## src/rtl/sys_cmd_ctrl.sv

```systemverilog
// ---------------------------------------------------------------------------
// sys_cmd_ctrl
// Command controller between the UART receiver and transmitter. It parses
// received byte frames into register-file write (0xAA), register-file
// read (0xBB), ALU-with-operands (0xCC) and ALU-only (0xDD) commands. It
// drives the register file and the ALU, then serialises the results back
// into bytes for the TX path.
//
// Ports
//   REF_CLK, RST         : clock, synchronous active-high reset
//   RX_P_DATA, RX_D_VLD  : received byte and its one-cycle valid pulse
//   RF_WR_EN, RF_RD_EN   : register-file write / read strobes
//   RF_ADDR, RF_WR_DATA  : register-file address and write data
//   RF_RD_DATA(_VLD)     : register-file read data and its valid pulse
//   ALU_EN, ALU_FUN      : ALU start strobe and function code
//   CLK_GATE_EN          : enables the gated ALU clock
//   ALU_OUT(_VLD)        : ALU result and its valid pulse
//   TX_P_DATA, TX_D_VLD  : byte to transmit and its one-cycle valid pulse
//   TX_BUSY              : transmitter busy
// All outputs are registered.
// ---------------------------------------------------------------------------
module sys_cmd_ctrl #(
    parameter int DATA_WIDTH = 8,
    parameter int ADDR_WIDTH = 4
) (
    input  logic                      REF_CLK,
    input  logic                      RST,
    input  logic [DATA_WIDTH-1:0]     RX_P_DATA,
    input  logic                      RX_D_VLD,
    output logic                      RF_WR_EN,
    output logic                      RF_RD_EN,
    output logic [ADDR_WIDTH-1:0]     RF_ADDR,
    output logic [DATA_WIDTH-1:0]     RF_WR_DATA,
    input  logic [DATA_WIDTH-1:0]     RF_RD_DATA,
    input  logic                      RF_RD_DATA_VLD,
    output logic                      ALU_EN,
    output logic [3:0]                ALU_FUN,
    output logic                      CLK_GATE_EN,
    input  logic [2*DATA_WIDTH-1:0]   ALU_OUT,
    input  logic                      ALU_OUT_VLD,
    output logic [DATA_WIDTH-1:0]     TX_P_DATA,
    output logic                      TX_D_VLD,
    input  logic                      TX_BUSY
);

    localparam logic [DATA_WIDTH-1:0] CMD_WR  = DATA_WIDTH'(8'hAA);
    localparam logic [DATA_WIDTH-1:0] CMD_RD  = DATA_WIDTH'(8'hBB);
    localparam logic [DATA_WIDTH-1:0] CMD_ALU = DATA_WIDTH'(8'hCC);
    localparam logic [DATA_WIDTH-1:0] CMD_FUN = DATA_WIDTH'(8'hDD);

    typedef enum logic [3:0] {
        IDLE     = 4'd0,
        WR_ADDR  = 4'd1,
        WR_DATA  = 4'd2,
        RD_ADDR  = 4'd3,
        RD_WAIT  = 4'd4,
        OPA      = 4'd5,
        OPB      = 4'd6,
        FUN      = 4'd7,
        ALU_WAIT = 4'd8,
        TX_HI    = 4'd9,
        TX_LO    = 4'd10
    } state_t;

    state_t                    state_r, state_s;
    logic                      rf_wr_en_r, rf_wr_en_s;
    logic                      rf_rd_en_r, rf_rd_en_s;
    logic [ADDR_WIDTH-1:0]     rf_addr_r, rf_addr_s;
    logic [DATA_WIDTH-1:0]     rf_wr_data_r, rf_wr_data_s;
    logic                      alu_en_r, alu_en_s;
    logic [3:0]                alu_fun_r, alu_fun_s;
    logic                      clk_gate_en_r, clk_gate_en_s;
    logic [DATA_WIDTH-1:0]     tx_p_data_r, tx_p_data_s;
    logic                      tx_d_vld_r, tx_d_vld_s;
    // Pending response: read data sits in the low byte, ALU result fills both.
    logic [2*DATA_WIDTH-1:0]   resp_r, resp_s;

    // Next-state and next-output decode; strobes default low, data holds.
    always_comb begin
        state_s      = state_r;
        rf_wr_en_s   = 1'b0;
        rf_rd_en_s   = 1'b0;
        alu_en_s     = 1'b0;
        tx_d_vld_s   = 1'b0;
        rf_addr_s    = rf_addr_r;
        rf_wr_data_s = rf_wr_data_r;
        alu_fun_s    = alu_fun_r;
        tx_p_data_s  = tx_p_data_r;
        resp_s       = resp_r;
        case (state_r)
            IDLE: begin
                if (RX_D_VLD) begin
                    case (RX_P_DATA)
                        CMD_WR:  state_s = WR_ADDR;
                        CMD_RD:  state_s = RD_ADDR;
                        CMD_ALU: state_s = OPA;
                        CMD_FUN: state_s = FUN;
                        default: state_s = IDLE;
                    endcase
                end else begin
                    state_s = IDLE;
                end
            end
            WR_ADDR: begin
                if (RX_D_VLD) begin
                    rf_addr_s = RX_P_DATA[ADDR_WIDTH-1:0];
                    state_s   = WR_DATA;
                end else begin
                    state_s = WR_ADDR;
                end
            end
            WR_DATA: begin
                if (RX_D_VLD) begin
                    rf_wr_en_s   = 1'b1;
                    rf_wr_data_s = RX_P_DATA;
                    state_s      = IDLE;
                end else begin
                    state_s = WR_DATA;
                end
            end
            RD_ADDR: begin
                if (RX_D_VLD) begin
                    rf_rd_en_s = 1'b1;
                    rf_addr_s  = RX_P_DATA[ADDR_WIDTH-1:0];
                    state_s    = RD_WAIT;
                end else begin
                    state_s = RD_ADDR;
                end
            end
            RD_WAIT: begin
                if (RF_RD_DATA_VLD) begin
                    resp_s  = {{DATA_WIDTH{1'b0}}, RF_RD_DATA};
                    state_s = TX_LO;
                end else begin
                    state_s = RD_WAIT;
                end
            end
            OPA: begin
                if (RX_D_VLD) begin
                    rf_wr_en_s   = 1'b1;
                    rf_addr_s    = {ADDR_WIDTH{1'b0}};
                    rf_wr_data_s = RX_P_DATA;
                    state_s      = OPB;
                end else begin
                    state_s = OPA;
                end
            end
            OPB: begin
                if (RX_D_VLD) begin
                    rf_wr_en_s   = 1'b1;
                    rf_addr_s    = {{(ADDR_WIDTH-1){1'b0}}, 1'b1};
                    rf_wr_data_s = RX_P_DATA;
                    state_s      = FUN;
                end else begin
                    state_s = OPB;
                end
            end
            FUN: begin
                if (RX_D_VLD) begin
                    alu_en_s  = 1'b1;
                    alu_fun_s = RX_P_DATA[3:0];
                    state_s   = ALU_WAIT;
                end else begin
                    state_s = FUN;
                end
            end
            ALU_WAIT: begin
                if (ALU_OUT_VLD) begin
                    resp_s  = ALU_OUT;
                    state_s = TX_HI;
                end else begin
                    state_s = ALU_WAIT;
                end
            end
            TX_HI: begin
                if (!TX_BUSY) begin
                    tx_d_vld_s  = 1'b1;
                    tx_p_data_s = resp_r[2*DATA_WIDTH-1:DATA_WIDTH];
                    state_s     = TX_LO;
                end else begin
                    state_s = TX_HI;
                end
            end
            TX_LO: begin
                // The transmitter raises TX_BUSY one cycle after accepting a
                // byte, so a pulse last cycle means busy is not yet visible.
                if (!TX_BUSY && !tx_d_vld_r) begin
                    tx_d_vld_s  = 1'b1;
                    tx_p_data_s = resp_r[DATA_WIDTH-1:0];
                    state_s     = IDLE;
                end else begin
                    state_s = TX_LO;
                end
            end
            default: begin
                state_s = IDLE;
            end
        endcase
        // Registered from the next state: covers FUN, ALU_WAIT and the
        // ALU_EN cycle, which always coincides with entry to ALU_WAIT.
        clk_gate_en_s = (state_s == FUN) || (state_s == ALU_WAIT);
    end

    // State and output registers with synchronous reset.
    always_ff @(posedge REF_CLK) begin
        if (RST) begin
            state_r       <= IDLE;
            rf_wr_en_r    <= 1'b0;
            rf_rd_en_r    <= 1'b0;
            rf_addr_r     <= {ADDR_WIDTH{1'b0}};
            rf_wr_data_r  <= {DATA_WIDTH{1'b0}};
            alu_en_r      <= 1'b0;
            alu_fun_r     <= 4'b0000;
            clk_gate_en_r <= 1'b0;
            tx_p_data_r   <= {DATA_WIDTH{1'b0}};
            tx_d_vld_r    <= 1'b0;
            resp_r        <= {(2*DATA_WIDTH){1'b0}};
        end else begin
            state_r       <= state_s;
            rf_wr_en_r    <= rf_wr_en_s;
            rf_rd_en_r    <= rf_rd_en_s;
            rf_addr_r     <= rf_addr_s;
            rf_wr_data_r  <= rf_wr_data_s;
            alu_en_r      <= alu_en_s;
            alu_fun_r     <= alu_fun_s;
            clk_gate_en_r <= clk_gate_en_s;
            tx_p_data_r   <= tx_p_data_s;
            tx_d_vld_r    <= tx_d_vld_s;
            resp_r        <= resp_s;
        end
    end

    assign RF_WR_EN    = rf_wr_en_r;
    assign RF_RD_EN    = rf_rd_en_r;
    assign RF_ADDR     = rf_addr_r;
    assign RF_WR_DATA  = rf_wr_data_r;
    assign ALU_EN      = alu_en_r;
    assign ALU_FUN     = alu_fun_r;
    assign CLK_GATE_EN = clk_gate_en_r;
    assign TX_P_DATA   = tx_p_data_r;
    assign TX_D_VLD    = tx_d_vld_r;

endmodule

```

## config.mk

```make
export PLATFORM = ihp-sg13g2
export DESIGN_NAME = sys_cmd_ctrl
export DESIGN_NICKNAME = d
export VERILOG_FILES = /design/src/rtl/sys_cmd_ctrl.sv
export SDC_FILE = /design/constraint.sdc
export NUM_CORES = 1
export LEC_CHECK = 0
export BUFFER_PORTS_ARGS = -buffer_cell sg13g2_buf_1
export CAP_MARGIN = 0
export CORE_MARGIN = 20
export CORE_UTILIZATION = 45
export DETAILED_ROUTE_END_ITERATION = 10
export GPL_TIMING_DRIVEN = 0
export PLACE_DENSITY = 0.69
export REMOVE_ABC_BUFFERS = 1
export SLEW_MARGIN = 30
export SYNTH_ARGS = -nofsm -noshare
export SYNTH_HDL_FRONTEND = slang
export SYNTH_SLANG_ARGS = --single-unit
```

## constraint.sdc

```tcl
create_clock -name REF_CLK -period 1.5 [get_ports REF_CLK]
set_clock_uncertainty 0.05 [all_clocks]
set_input_delay 0.45 -clock REF_CLK [delete_from_list [all_inputs] [get_ports REF_CLK]]
set_output_delay 0.45 -clock REF_CLK [all_outputs]
set_load 0.02 [all_outputs]
```

==> impl_metrics.json <==
{
  "outcome": "finished, final reports clean",
  "tapCellCount": 0,
  "register_area_um2": 2400,
  "finalSetupViolCount": 0,
  "route.vias.total": 2249,
  "crit_path_cell_trace": "buf_1 -> buf_2 -> buf_2 -> buf_2 -> nor2_1 -> nand4_1 -> a22oi_1 -> mux2_1",
  "ant_nets": 0,
  "cts_sinks": 49,
  "critPathKind": "in2reg",
  "power_density_nw_per_um2": 411,
  "synthCells": 286,
  "drc": 0,
  "root_buffer": "buf_4",
  "antenna_found_initial": 0,
  "relSlewSlack_pct": 91.9,
  "nFillCells": 568,
  "crit_buf_inv": 4,
  "post-route-util_pct": 57.8,
  "slowest_delay_ns": 0.18,
  "die-area_um2": 20500,
  "tightest_slew_ns": 0.204,
  "initial_core_util_pct": 47.6,
  "grt-ovfl-total": 0,
  "critPathCaptureType": "flop",
  "cp.required_ns": 1.57,
  "clk_latency_ns": 0.24,
  "die_y_um": 143,
  "drt_iter0_drc": 116,
  "h-tree-depth": 3,
  "row_count": 26,
  "cp_top_family": "buffers and inverters",
  "synth.distinct_cells": 37,
  "hp-class": "reg2reg",
  "tns_ns": 0,
  "die-width_um": 143,
  "crit_fanout": 8,
  "yosysWarnings": 1,
  "area_growth_pct": 21.4,
  "timing.fmax_mhz": 691,
  "p_leak_nw": 287,
  "avgSynthCellArea_um2": 16.8,
  "synthTopCellsByArea": "dfrbpq_1 50%, mux2_1 9.8%, nor2_1 6.6%",
  "dpl_cell_area_um2": 5560,
  "grt_first_pass_wirelength_mm": 14.8,
  "port-buffer-count": 66,
  "final_cell_mix": "79 x buf_1, 49 x tiehi, 47 x dfrbpq_1, 43 x nor2_1, 34 x nand2_1",
  "cts-buffers-inserted": 9,
  "fin_nets": 457,
  "synth_top_cell_area_share_pct": 50.0,
  "fin_hold_ws_ns": 0.248,
  "fin_ws_ns": 0.0534,
  "ys_seq_elements": 49,
  "cts_tree": "built",
  "clk_pin_slew_ns": 0.05,
  "dpl_worst_slack_ns": -0.451,
  "worst_ir_drop_vdd_uv": 3820,
  "synth_top_area_cell": "dfrbpq_1",
  "grt_max_degree": 9,
  "cts_max_path_buffers": 2,
  "routedWlPerCell_um": 22.3,
  "drive_gt1_share_pct": 8.25,
  "core_area_um2": 10100,
  "drv_fanout": 0,
  "post-place-cells": 406,
  "firstDrtPassIters": 4,
  "power.total_mw": 2.39,
  "insertedDiodeCount": 0,
  "dpl.hpwl_mm": 7.49,
  "report.final.slew_viol_count": 0,
  "gp_congestion": 0.510,
  "maxCapViolCount": 0,
  "path_common_cell": "buf_2",
  "synth_top_flop_cell": "dfrbpq_1",
  "postLayoutCellArea_um2": 5830,
  "layout_commonest_cell": "buf_1",
  "drt-total-wl_mm": 9.44,
  "hold_viol_final": 0,
  "syn_area_um2": 4800,
  "fin_crit_ns": 1.45,
  "grt_use_total_pct": 6.43,
  "cpMaxStageDelayCell": "nand4_1",
  "multi_input_area_um2": 2140,
  "grt_pass1_vias": 2355,
  "arrival_ns": 1.51,
  "yosysSeqAreaShare_pct": 50.0,
  "io_pins": 67,
  "viasPerCell": 5.30,
  "final_cells": 424,
  "fin_crit_sh_pct": 96.4,
  "start_kind": "primary input",
  "rsz0062_at_grt": "false"
}
==> synthesized netlist by cell type, types with 2 or more instances <==
cell and instances:
inv_1 12, nand4_1 3, nor4_1 3, a21o_1 2, o21ai_1 7, and2_1 4, nor2b_1 16, nand2_1 34
buf_1 5, a22oi_1 5, nand3_1 2, mux2_1 26, nand2b_2 2, buf_8 3, nand2b_1 4, dfrbpq_1 49
a21oi_1 17, nand2_2 2, buf_2 3, or3_1 2, nand3b_1 3, nor3_1 22, buf_4 3, nor2_1 44
==> where the power goes <==
part / internal, mW / switching, mW / total, mW
Combinational: 0.0354 / 0.0587 / 0.0941
Sequential: 1.76 / 0.000990 / 1.76
Clock: 0.235 / 0.301 / 0.537
==> area by class of cell <==
class / count / area share [%]
Clock buffer: 9 / 2.24
Clock inverter: 7 / 0.653
Inverter: 12 / 1.12
Multi-Input combinational cell: 209 / 36.7
Sequential cell: 49 / 41.2
Tie cell: 49 / 6.10
Timing Repair Buffer: 89 / 12.0
==> sequential cells by signal, summed over array words and instances (netlist names) <==
| signal | cells |
|---|---|
| resp_r | 16 |
| ALU_FUN | 4 |
| RF_RD_EN | 1 |
| CLK_GATE_EN | 1 |
| RF_WR_DATA | 8 |
| ALU_EN | 1 |
| TX_P_DATA | 8 |
| state_r | 4 |
| TX_D_VLD | 1 |
| RF_ADDR | 4 |
| RF_WR_EN | 1 |
==> per-layer routing <==
metal	GRT usage, %	up-vias	wire (µm)
Metal1	-	1218	-
Metal2	17.2	986	5310
Metal3	9.46	45	3920
Metal4	0	0	210
Metal5	0	-	0
==> cell families (layout without fill, tap and decap cells) <==
logic type,count (synthesis),count (layout),synth area share [%]
AO/OA/AOI/OAI,33,33,6.79
XOR/XNOR,2,2,0.604
buffers and inverters,27,117,6.00
flip-flops,49,49,50.0
multiplexers,26,26,9.82
other,1,49,0.151
AND/OR/NAND/NOR,148,148,26.7
==> final timing paths <==
path,start,to,slack (ns),depth (start not counted)
setup / recovery,RST,CLK_GATE_EN,0.05,8
hold / removal,RF_WR_DATA[4],RF_WR_DATA[4],0.25,2
setup reg to reg,state_r[1],resp_r[8],0.10,8
hold reg to reg,RF_WR_DATA[4],RF_WR_DATA[4],0.25,2
==> worst min-delay path: cells and delay by family, from the launching register on <==
| kind | cells | cell delay [ns] |
|---|---|---|
| compound gates | 1 | 0.05 |
| flops | 1 | 0.18 |
| simple gates | 1 | 0.03 |
==> repair_timing <==
| action | 4_1_cts | 5_1_grt |
|---|---|---|
| endpoints found under the setup margin | 22 | 18 |
| setup buffers | 3 | 1 |
| hold buffers | 0 | 0 |
| resized for setup | 16 | 6 |
| pin swaps | 2 | 4 |
(Power assumes the default switching activity.)
